File: src/rtl/rf_bank_req_queue.sv
// -----------------------------------------------------------------------------
// rf_bank_req_queue
//
// Purpose:
//   Request queue between the operand-collector dispatch stage and the four
//   register-file banks. Each dispatched instruction carries up to two operand
//   reads (A and B). Every valid operand becomes a {row, ocid} entry that is
//   pushed into the FIFO of the bank it lives in. Each bank then issues at most
//   one access per cycle. A CDB write-back to a bank takes that bank's slot,
//   and any pending read waits. Every issued read carries the OC id, so the
//   matching collector unit can capture the bank data.
//
// Ports:
//   clk, rst                 clock, asynchronous active-high reset
//   req_en                   dispatch request strobe
//   op_a_vld / op_b_vld      operand A / B present in the request
//   rowid_a, bankid_a        row / bank of operand A
//   rowid_b, bankid_b        row / bank of operand B
//   ocid                     destination collector unit
//   req_ready                registered: every FIFO has room for two pushes
//   wb_en, wb_bank, wb_row   CDB register write-back
//   bk_rd_vld[n]             read issued to bank n (one-cycle pulse)
//   bk_rd_row                bank n row in bits [3n+2:3n] (held when idle)
//   bk_rd_ocid               bank n OC tag in bits [2n+1:2n] (held when idle)
//   bk_wr_en[n]              write issued to bank n (one-cycle pulse)
//   bk_wr_row                write row
//   bk_bz[n]                 write took bank n's slot while a read was queued
// -----------------------------------------------------------------------------
module rf_bank_req_queue #(
    parameter int NBANK = 4,
    parameter int DEPTH = 4,
    parameter int ROWW  = 3
) (
    input  logic                   clk,
    input  logic                   rst,
    input  logic                   req_en,
    input  logic                   op_a_vld,
    input  logic                   op_b_vld,
    input  logic [ROWW-1:0]        rowid_a,
    input  logic [1:0]             bankid_a,
    input  logic [ROWW-1:0]        rowid_b,
    input  logic [1:0]             bankid_b,
    input  logic [1:0]             ocid,
    output logic                   req_ready,
    input  logic                   wb_en,
    input  logic [1:0]             wb_bank,
    input  logic [ROWW-1:0]        wb_row,
    output logic [NBANK-1:0]       bk_rd_vld,
    output logic [NBANK*ROWW-1:0]  bk_rd_row,
    output logic [NBANK*2-1:0]     bk_rd_ocid,
    output logic [NBANK-1:0]       bk_wr_en,
    output logic [ROWW-1:0]        bk_wr_row,
    output logic [NBANK-1:0]       bk_bz
);

    localparam int BIDW = 2;
    localparam int OCW  = 2;
    localparam int PW   = $clog2(DEPTH);
    localparam int CW   = PW + 1;
    localparam int EW   = ROWW + OCW;

    // A FIFO at or below this count can absorb the two pushes of one request.
    localparam logic [CW-1:0] READY_MAX = CW'(DEPTH - 2);

    logic              req_ready_q;
    logic              req_ready_d;
    logic              accept;
    logic [NBANK-1:0]  fits_d;
    logic [EW-1:0]     entry_a;
    logic [EW-1:0]     entry_b;

    logic [NBANK-1:0]  wr_en_q;
    logic [NBANK-1:0]  wr_en_d;
    logic [ROWW-1:0]   wr_row_q;
    logic [ROWW-1:0]   wr_row_d;

    // req_ready is a flop, so accepting a request depends only on registered
    // state. It does not depend on this cycle's pops or write-backs.
    assign accept  = req_en && req_ready_q;
    assign entry_a = {rowid_a, ocid};
    assign entry_b = {rowid_b, ocid};

    // -------------------------------------------------------------------------
    // Per-bank FIFO and issue slot
    // -------------------------------------------------------------------------
    genvar gi;
    generate
        for (gi = 0; gi < NBANK; gi++) begin : g_bank
            logic [EW-1:0]   mem_q [DEPTH];
            logic [PW-1:0]   rd_ptr_q;
            logic [PW-1:0]   rd_ptr_d;
            logic [PW-1:0]   wr_ptr_q;
            logic [PW-1:0]   wr_ptr_d;
            logic [CW-1:0]   count_q;
            logic [CW-1:0]   count_d;

            logic            push_a;
            logic            push_b;
            logic            wr_hit;
            logic            pop;
            logic [EW-1:0]   head;

            // Up to two writes per cycle. Port 0 takes the first push and
            // port 1 takes the second, so A lands ahead of B when they share
            // a bank.
            logic            we0;
            logic            we1;
            logic [PW-1:0]   wa0;
            logic [PW-1:0]   wa1;
            logic [EW-1:0]   wd0;

            logic            rd_vld_q;
            logic            rd_vld_d;
            logic [ROWW-1:0] rd_row_q;
            logic [ROWW-1:0] rd_row_d;
            logic [OCW-1:0]  rd_ocid_q;
            logic [OCW-1:0]  rd_ocid_d;
            logic            bz_q;
            logic            bz_d;

            assign head = mem_q[rd_ptr_q];

            always_comb begin
                push_a = accept && op_a_vld && (bankid_a == BIDW'(gi));
                push_b = accept && op_b_vld && (bankid_b == BIDW'(gi));
                wr_hit = wb_en && (wb_bank == BIDW'(gi));
                // A write-back owns the slot. The head entry stays queued.
                pop    = !wr_hit && (count_q != '0);

                we0 = push_a || push_b;
                we1 = push_a && push_b;
                wa0 = wr_ptr_q;
                wa1 = wr_ptr_q + PW'(1);
                wd0 = push_a ? entry_a : entry_b;

                wr_ptr_d = wr_ptr_q + PW'(push_a) + PW'(push_b);
                rd_ptr_d = rd_ptr_q + PW'(pop);
                count_d  = count_q + CW'(push_a) + CW'(push_b) - CW'(pop);

                rd_vld_d  = pop;
                rd_row_d  = rd_row_q;
                rd_ocid_d = rd_ocid_q;
                if (pop) begin
                    rd_row_d  = head[EW-1:OCW];
                    rd_ocid_d = head[OCW-1:0];
                end
                bz_d = wr_hit && (count_q != '0);
            end

            assign fits_d[gi] = (count_d <= READY_MAX);

            always_ff @(posedge clk or posedge rst) begin
                if (rst) begin
                    rd_ptr_q  <= '0;
                    wr_ptr_q  <= '0;
                    count_q   <= '0;
                    rd_vld_q  <= 1'b0;
                    rd_row_q  <= '0;
                    rd_ocid_q <= '0;
                    bz_q      <= 1'b0;
                end else begin
                    rd_ptr_q  <= rd_ptr_d;
                    wr_ptr_q  <= wr_ptr_d;
                    count_q   <= count_d;
                    rd_vld_q  <= rd_vld_d;
                    rd_row_q  <= rd_row_d;
                    rd_ocid_q <= rd_ocid_d;
                    bz_q      <= bz_d;
                end
            end

            // Entry storage needs no reset. Only slots between the read and
            // write pointers are ever observed, and reset collapses that range.
            always_ff @(posedge clk) begin
                if (we0) begin
                    mem_q[wa0] <= wd0;
                end
                if (we1) begin
                    mem_q[wa1] <= entry_b;
                end
            end

            assign bk_rd_vld[gi]                 = rd_vld_q;
            assign bk_rd_row[gi*ROWW +: ROWW]    = rd_row_q;
            assign bk_rd_ocid[gi*OCW +: OCW]     = rd_ocid_q;
            assign bk_bz[gi]                     = bz_q;
        end
    endgenerate

    // -------------------------------------------------------------------------
    // Write-back issue and request-ready flag
    // -------------------------------------------------------------------------
    always_comb begin
        wr_en_d  = '0;
        wr_row_d = wr_row_q;
        if (wb_en) begin
            wr_en_d  = NBANK'(1) << wb_bank;
            wr_row_d = wb_row;
        end
        // Ready is computed from next-state counts, so it is correct in the
        // same cycle the counts it describes become visible.
        req_ready_d = &fits_d;
    end

    always_ff @(posedge clk or posedge rst) begin
        if (rst) begin
            wr_en_q     <= '0;
            wr_row_q    <= '0;
            req_ready_q <= 1'b1;
        end else begin
            wr_en_q     <= wr_en_d;
            wr_row_q    <= wr_row_d;
            req_ready_q <= req_ready_d;
        end
    end

    assign bk_wr_en  = wr_en_q;
    assign bk_wr_row = wr_row_q;
    assign req_ready = req_ready_q;

endmodule

File: config.mk
export PLATFORM = asap7
export DESIGN_NAME = rf_bank_req_queue
export DESIGN_NICKNAME = d
export VERILOG_FILES = /design/src/rtl/rf_bank_req_queue.sv
export SDC_FILE = /design/constraint.sdc
export NUM_CORES = 1
export LEC_CHECK = 0
export ABC_AREA = 1
export BUFFER_PORTS_ARGS = -buffer_cell BUFx3_ASAP7_75t_R
export CORE_MARGIN = 1.5
export CORE_UTILIZATION = 50
export CORNER = TC
export CTS_CLUSTER_DIAMETER = 25
export DETAILED_ROUTE_END_ITERATION = 8
export GPL_TIMING_DRIVEN = 1
export PLACE_DENSITY = 0.72
export SYNTH_ARGS = -nofsm -noshare
export SYNTH_HDL_FRONTEND = slang
export SYNTH_SLANG_ARGS = --single-unit
export TNS_END_PERCENT = 20
File: constraint.sdc
# times in ps, capacitances in fF
create_clock -name clk -period 390 [get_ports clk]
set_input_delay 78 -clock clk [delete_from_list [all_inputs] [get_ports clk]]
set_output_delay 78 -clock clk [all_outputs]
set_load 0.5 [all_outputs]
# [Word level (Yosys, flattened, before mapping)]
# Memory sizes are Yosys's and may differ from the RTL's. A register that Yosys moved wholly into a read port is not among the register bits.
# Index checks and enable logic that the tools add are counted.
# W data, S select, Z words.
[op_classes] add_sub_neg=28 n_lt_le_gt_ge=4 eq_ne=9 shifts=1 mux=21 reduce_logical=43
[op_table] op="$logic_and A1 B1 Y1" count=27
[op_table] op="$add A2 B1 Y2" count=12
[op_table] op="$add A3 B1 Y3" count=8
[op_table] op="$mux W5" count=4
[op_table] op="$mux W1" count=16
[op_table] op="$eq A2 B2 Y1 const B" count=6
[op_table] op="$le A3 B2 Y1 const B" count=4
[op_table] op="$reduce_bool A3 Y1" count=4
[op_table] op="$sub A3 B1 Y3" count=4
[op_table] op="$add A2 B1 Y2 const B" count=4
[op_table] op="$eq A2 B1 Y1 const B" count=3
[op_table] op="$logic_not A2 Y1" count=3
[op_table] op="$logic_not A1 Y1" count=4
[op_table] op="$logic_or A1 B1 Y1" count=4
[op_table] op="$mux W4" count=1
[op_table] op="$reduce_and A4 Y1" count=1
[op_table] op="$shl A1 B2 Y4 const A" count=1
[totals] reg_bits=44 ram_bits=80 in_bits=23 word_cells=133 mem_count=4
[memory_table] name="g_bank[0].mem_q" words=4 width=5 rd=1 rd_clocked_by_memory_dff=1 write_ports=2 line_no="89" rtl="logic [EW-1:0] mem_q [DEPTH];"
[memory_table] name="g_bank[1].mem_q" words=4 width=5 rd=1 rd_clocked_by_memory_dff=1 write_ports=2 line_no="89"
[memory_table] name="g_bank[2].mem_q" words=4 width=5 rd=1 rd_clocked_by_memory_dff=1 write_ports=2 line_no="89"
[memory_table] name="g_bank[3].mem_q" words=4 width=5 rd=1 rd_clocked_by_memory_dff=1 write_ports=2 line_no="89"

# [Depth between registers and ports, before layout]
# Gate-level depths: netlist of run 1.
[logic_depth] word_depth=8 mapped_depth=13 ltp_nobuf=12

# [Worst setup path before layout of run 1]
# Ideal clock, no wire load.
[synth_timing] path_type="input-to-reg" from="input port wb_en" to="register req_ready_q, in the netlist req_ready" setup_ps=22.2 t_arrival_ps=394.0 t_required_ps=367.8 slack_ps=-26.2 path_stages=13 path_cell_list="BUFx2 > AND3x1 > INVx1 > AND2x2 > BUFx3 > XOR2x2 > FAx1 > INVx1 > FAx1 > INVx1 > AO22x1 > NOR2x1 > AND4x1"
[synth_between] elab_chain_cells=6
[synth_lines] element="start, declared" line_no="45" rtl="input logic wb_en,"
[synth_lines] element="$logic_and A1 B1 Y1" line_no="126" rtl="wr_hit = wb_en && (wb_bank == BIDW'(gi));"
[synth_lines] element="$logic_not A1 Y1" line_no="128" rtl="pop = !wr_hit && (count_q != '0);"
[synth_lines] element="$logic_and A1 B1 Y1" line_no="128"
[synth_lines] element="net g_bank[1].pop" line_no="100" rtl="logic pop;"
[synth_lines] element="$sub A3 B1 Y3" line_no="138" rtl="count_d = count_q + CW'(push_a) + CW'(push_b) - CW'(pop);"
[synth_lines] element="net g_bank[1].count_d[1]" line_no="95" rtl="logic [CW-1:0] count_d;"
[synth_lines] element="$le A3 B2 Y1" line_no="150" rtl="assign fits_d[gi] = (count_d <= READY_MAX);"
[synth_lines] element="$reduce_and A4 Y1" line_no="202" rtl="req_ready_d = &fits_d;"
[synth_lines] element="net req_ready_d" line_no="66" rtl="logic req_ready_d;"
[synth_lines] element="end signal, assigned" line_no="213" rtl="req_ready_q <= req_ready_d;"
[synth_lines] element="end, declared" line_no="65" rtl="logic req_ready_q;"
# The timed path passes the listed nets, and every way through them passes these cells.
# A chain may end at the register's enable or synchronous reset.

# [Worst setup path in the final report of run 1]
[layout_timing] from="register req_ready_q, in the netlist req_ready" to="register req_ready_q, in the netlist req_ready"
[layout_between] elab_chain_cells=8
[layout_lines] element="$logic_and A1 B1 Y1 (*)" line_no="79" rtl="assign accept = req_en && req_ready_q;"
[layout_lines] element="$logic_and A1 B1 Y1 (2 in a row)" line_no="124" rtl="push_a = accept && op_a_vld && (bankid_a == BIDW'(gi));"
[layout_lines] element="$add A3 B1 Y3" line_no="138"
[layout_lines] element="$add A3 B1 Y3 (*)" line_no="138"
[layout_lines] element="$sub A3 B1 Y3 (*)" line_no="138"
[layout_lines] element="net g_bank[3].count_d[1]" line_no="95"
[layout_lines] element="$le A3 B2 Y1 (*)" line_no="150"
[layout_lines] element="$reduce_and A4 Y1 (*)" line_no="202"
[layout_lines] element="net req_ready_d" line_no="66"
# Mark *: on every way through the listed nets, which the timed path passes. The rest lies on a longest branch.

==> results.toml, run 1 <==
[sta]
max_slew.worst_pin.slew_ps = 161.2
fmaxAchievable_mhz = 2711
grt_setup_unrepaired = "no"
fin_crit_ps = 368.9
setup_slack_ps = 21.08
finalCritPeriodShare = 0.9460
drv_slew = 0
setup_viol = 0
hold_violations = 0
relSlewSlack = 0.4964
clock-skew-final_ps = 5.995

[pwr]
internal_power_mw = 1.237
swShare = 0.3472
powerDensity_nw_per_um2 = 13680
seqPwrFrac = 0.388
power_frac_comb = 0.389
p_clk_frac = 0.223
ir_worst_vdd_v = 0.004712
p_sw_uw = 657.9
power_leakage_nw = 114.3

[synth]
yosys.cell_types.count = 32
yosysWarnings = 1
ys_ff_latch = 144
synthesis.area_um2 = 121.5
ys_seq_area_frac = 0.3918
syn_inst = 932
synth_area_per_cell_um2 = 0.1303

[cells_and_area]
multi_input_area_um2 = 63.64
drive_gt1_frac = 0.2130
diodes = 0
fin_util = 0.5789
nNetsFinal = 1111
area_growth_pct = 14.07
n_fill_cell = 1261
finalInstanceArea_um2 = 138.6
seq_area_um2 = 47.59

[grt]
grt_overflow = 0
grt_pass1_wl_um = 3567
grt_max_degree = 38
track_usage = 0.07962
grt_pass1_vias = 7109

[floorplanning]
die_width_um = 18.59
core_um2 = 239.3
initial_utilization = 0.5075
die-area_um2 = 345.4
core.rowCount = 57
die_h_um = 18.59
io_pins = 59

[detailed_routing]
m2_length_um = 965
route.detailed.drc = 0
topRoutingLayerUsed = "M5"
wl_per_cell_um = 1.824
first_iter_violations = 128
m3WireLength_um = 1026
firstDrtPassIters = 3
wirelength_um = 2194
postRouteAntennaNets = 0
num_vias = 7863
routed-wl-m4_um = 158
routed_via_density = 6.536

[cts]
numCtsBuffers = 17
cts_tree = "built"
cts_resized = 0
clk_pin_slew_ps = 15
clock_latency_ps = 86
cts.htree.levels = 4
cts_buffer_depth = 2
root_buffer = "BUFx4"
clkSinkCount = 144

[setup_path]
worstSetupPathType = "register to register"
cp-end-kind = "register"
crit_arrival_ps = 437
crit_required_ps = 458
cp-start-kind = "register"
worst-path-max-fanout = 3

[place]
post_dp_cell_area_um2 = 133.1
pre_cts_slack_ps = -7.819
place.gp.congestion = 0.5626
portBuffers = 58
hpwl_um = 1689

[flow_run]
drv_cap = 0

[hold_path]
hp-class = "input port to register"

[status]
outcome = "complete, no violations"
## synth_stat cells, drive strengths merged
cell / count / area, um^2
OR2: 4 / 0.3499
TIEHI: 1 / 0.04374
XOR2: 21 / 3.368
AND2: 44 / 3.849
AND4: 1 / 0.1021
BUF: 33 / 2.887
INV: 165 / 7.305
NAND3: 44 / 7.582
DFFASRHQN: 64 / 24.26
AOI22: 4 / 0.5832
DFFHQN: 80 / 23.33
OAI21: 87 / 10.15
AOI21: 34 / 3.966
AO22: 2 / 0.2624
AND3: 11 / 0.9623
OA21: 9 / 0.9185
NAND2: 90 / 8.281
NOR3: 3 / 0.7436
NOR2: 108 / 9.798
FA: 12 / 2.449
AO21: 112 / 9.798
XNOR2: 3 / 0.4811
## state kept, by name, indices dropped and copies added, names as in the netlist
signal	flops
g_bank.rd_vld_q	4
g_bank.mem_q	80
req_ready	1
g_bank.rd_row_q	12
g_bank.rd_ptr_q	8
g_bank.rd_ocid_q	8
g_bank.wa0	8
bk_wr_en	4
bk_wr_row	3
g_bank.bz_q	4
g_bank.count_q	12
## worst max-delay path, stage by stage (launching register included)
cell,delay (ps)
DFFASRHQNx1,68
INVx3,19
AND3x1,41
NAND2x1,20
XOR2x2,33
FAx1,30
FAx1,50
INVx1,18
AO22x1,31
NOR2x1,12
AND4x1,28
## cell usage in the layout (no fill, tap or decap), drive strengths merged, types with 9 or more instances in the layout
master     synthesis  final
INV              165    174
XOR2              21     21
AND3              11     11
FA                12     12
AOI21             34     34
DFFHQN            80     80
TIEHI              1     64
OA21               9      9
NAND2             90     90
OAI21             87     87
NAND3             44     44
AO21             112    112
NOR2             108    108
AND2              44     44
BUF               33    117
DFFASRHQN         64     64
## layer usage
metal,up-vias,GRT usage
M3,313,0.1496
M5,0,0.01977
M7,-,0
M2,4388,0.2029
M4,46,0.01773
M6,0,0
M1,3116,-
## kinds of logic (layout without fill, tap and decap cells)
family,count (synthesis),count (layout),share of synthesized area
AOI/OAI and AO/OA,248,248,0.2114
xor gates and xnor gates,24,24,0.03169
adders and majority gates,12,12,0.02017
buffers and inverters,198,292,0.08390
DFF,144,144,0.3918
other,1,64,0.0003601
and+or+nand+nor,305,305,0.2607
## through the flow
step                TNS, ps  total power [mW]  hold WS [ps]  instances
floorplan            -16.49             1.358         50.10        995
global placement          0             1.479         51.64       1170
detailed placement   -7.819             1.486         51.86       1170
CTS                       0             1.901         10.02       1202
global route              0             1.960         6.652       1203
finish                    0             1.895         12.14       1203
## timing repair
action | 4_1_cts | 5_1_grt
endpoints found under the setup margin | 0 | 1
hold buffers | 0 | 0
setup buffers | 0 | 1
## worst paths after layout
path | startpoint | slack (ps) | end | depth (start not counted)
worst max register to register | req_ready | 21 | req_ready | 10
worst min-delay path | wb_row[0] | 12 | bk_wr_row[0] | 2
min in group asynchronous | rst | 26 | g_bank[1].bz_q | 2
worst min register to register | g_bank[1].mem_q[0][0] | 51 | g_bank[1].mem_q[0][0] | 1
worst max-delay path | req_ready | 21 | req_ready | 10
max in group asynchronous | rst | 249 | g_bank[2].rd_vld_q | 3
## final cells by class
cell class | count | area share
Clock buffer | 22 | 0.03094
Clock inverter | 10 | 0.007892
Inverter | 165 | 0.05335
Multi-Input combinational cell | 589 | 0.4593
Sequential cell | 144 | 0.3435
Tap cell | 114 | 0.02399
Tie cell | 64 | 0.02020
Timing Repair Buffer | 95 | 0.06082
## power groups by stage
stage	clock network, mW	registers (mW)	logic (mW)
2_1_floorplan	0	0.711	0.648
3_3_place_gp	0	0.748	0.731
3_5_place_dp	0	0.748	0.738
4_1_cts	0.425	0.737	0.739
5_1_grt	0.439	0.743	0.778
6_report	0.423	0.735	0.737
Note: power is estimated with default switching activity, not from simulation.
==> inputs of run 2 (changes only) <==
- BUFFER_PORTS_ARGS: -buffer_cell BUFx3_ASAP7_75t_R -> not set
- CORE_UTILIZATION: 50 -> 52
- DONT_BUFFER_PORTS: not set -> 1
==> results.toml, run 2 (synthesis results as in run 1) <==
[hold_path]
hold_end = "g_bank[0].mem_q[3][3]"
worstHoldPathCells = 2
hp-class = "input port to register"
hold_path.startpoint = "rowid_b[1]"

[cts]
clkSinkCount = 144
cts.htree.levels = 4
root_buffer = "BUFx4"
clk_pin_slew_ps = 16
cts_buffer_depth = 2
numCtsBuffers = 17
cts_resized = 0
cts_tree = "built"
clock_latency_ps = 85

[setup_path]
worst-path-max-fanout = 5
cp_slowest_stage_delay_ps = 74
cp-end-kind = "register"
cp_slowest_cell = "DFFASRHQNx1"
crit_required_ps = 458
crit_buf_inv = 2
reg2reg_from = "req_ready"
r2r-end = "req_ready"
worstSetupPathType = "register to register"
crit_arrival_ps = 436
crit_chain = "NOR2x2 > NAND2x2 > NOR2x2 > XOR2x2 > FAx1 > INVx1 > FAx1 > INVx1 > AO22x1 > NOR2x1 > AND4x1"
worstRegToRegCells = 11
r2r_setup_slack_ps = 22
cp-start-kind = "register"
cp_top_family = "simple AND/OR/NAND/NOR gates"

[sta]
max_slew.worst_pin.slew_ps = 119.1
grt_setup_unrepaired = "no"
clock-skew-final_ps = 6.020
fin_crit_ps = 367.9
setup_viol = 0
hold_ws_ps = 4.468
setup_slack_ps = 22.07
fin_tns_setup_ps = 0
drv_slew = 0
finalCritPeriodShare = 0.9434
hold_violations = 0
relSlewSlack = 0.6277
fmaxAchievable_mhz = 2718

[floorplanning]
die_h_um = 18.28
core.rowCount = 56
die-area_um2 = 334.3
initial_utilization = 0.5275
die_width_um = 18.28
core_um2 = 230.2
io_pins = 59

[cells_and_area]
final_cells = 1158
finalInstanceArea_um2 = 135.2
area_growth_pct = 11.31
layout_commonest_cell = "INVx1"
top_register = "g_bank.mem_q"
multi_input_area_um2 = 63.64
nNetsFinal = 1068
n_fill_cell = 1279
seq_area_um2 = 47.59
fin_util = 0.5872
drive_gt1_frac = 0.1807
diodes = 0
largest_reg_flops = 80
final_cell_mix = "INVx1, AO21x1, NOR2x1, OAI21x1, NAND2x1"
reg_top3 = "g_bank.mem_q (80), g_bank.count_q (12), g_bank.rd_row_q (12)"

[pwr]
power_leakage_nw = 109.3
finalPower_mw = 1.900
powerDensity_nw_per_um2 = 14050
ir_worst_vdd_v = 0.004652

[detailed_routing]
routed_via_density = 6.592
wirelength_um = 2361
first_iter_violations = 196
postRouteAntennaNets = 0
num_vias = 7634
firstDrtPassIters = 4
wl_per_cell_um = 2.039
route.detailed.drc = 0

[grt]
grt_pass1_vias = 7023
grt_overflow = 0
grt_max_degree = 25
track_usage = 0.08576
grt_pass1_wl_um = 3695

[flow_run]
drv_cap = 0

[place]
pre_cts_slack_ps = 11.59
place.gp.congestion = 0.5728
hpwl_um = 1722
post_dp_cell_area_um2 = 127.3
portBuffers = 0
dp.cells = 1104

[status]
outcome = "complete, no violations"
run 2: cell count changes in the layout (fill, tap and decap cells not counted), sizes merged:
cell  delta
INV      -3
BUF     -40
run 2: worst max-delay path by stage:
stage,from,depth (start not counted),slack [ps],endpoint
6_report,req_ready,11,22,req_ready
5_1_grt,req_ready,11,3,req_ready
4_1_cts,req_ready,11,15,req_ready
3_5_place_dp,wb_bank[1],12,12,req_ready
3_3_place_gp,wb_bank[1],12,16,req_ready
2_1_floorplan,req_en,13,-16,req_ready
run 2: layout make-up:
| cell class | instances | share of cell area |
|---|---|---|
| repair buffers | 52 | 0.03138 |
| clock buffers | 25 | 0.04001 |
| inverters | 165 | 0.05468 |
| clock inverters | 7 | 0.006363 |
| multi-input cells | 589 | 0.4707 |
| tie cells | 64 | 0.02071 |
| flip-flops and latches | 144 | 0.3520 |
| well taps | 112 | 0.02416 |
run 2: repair_timing:
action / in CTS / in global routing
hold buffers: 15 / 6
hold endpoints to repair: 51 / 10
endpoints found under the setup margin: 0 / 1
setup buffers: 0 / 1
run 2: worst reg2reg max path, delay by kind of cell, from the launching register on:
kind,cells,stage delay [ps]
and+or+nand+nor,5,119
DFF,1,74
adders and majority gates,2,57
xor gates and xnor gates,1,40
buffers and inverters,2,33
AOI/OAI and AO/OA,1,29
run 2: routing by layer:
layer / GRT usage / wire, um
M2: 0.2077 / 961
M3: 0.1654 / 1130
M4: 0.03091 / 236
M5: 0.01539 / 33
M6: 0 / 0
M7: 0 / 0
run 2: power breakdown:
group          total [mW]  leakage (nW)  switching, mW  internal (mW)
combinational       0.692          71.8          0.350          0.342
sequential          0.724          28.6          0.110          0.614
clock               0.483          8.95          0.183          0.300
total                1.90           109          0.643           1.26
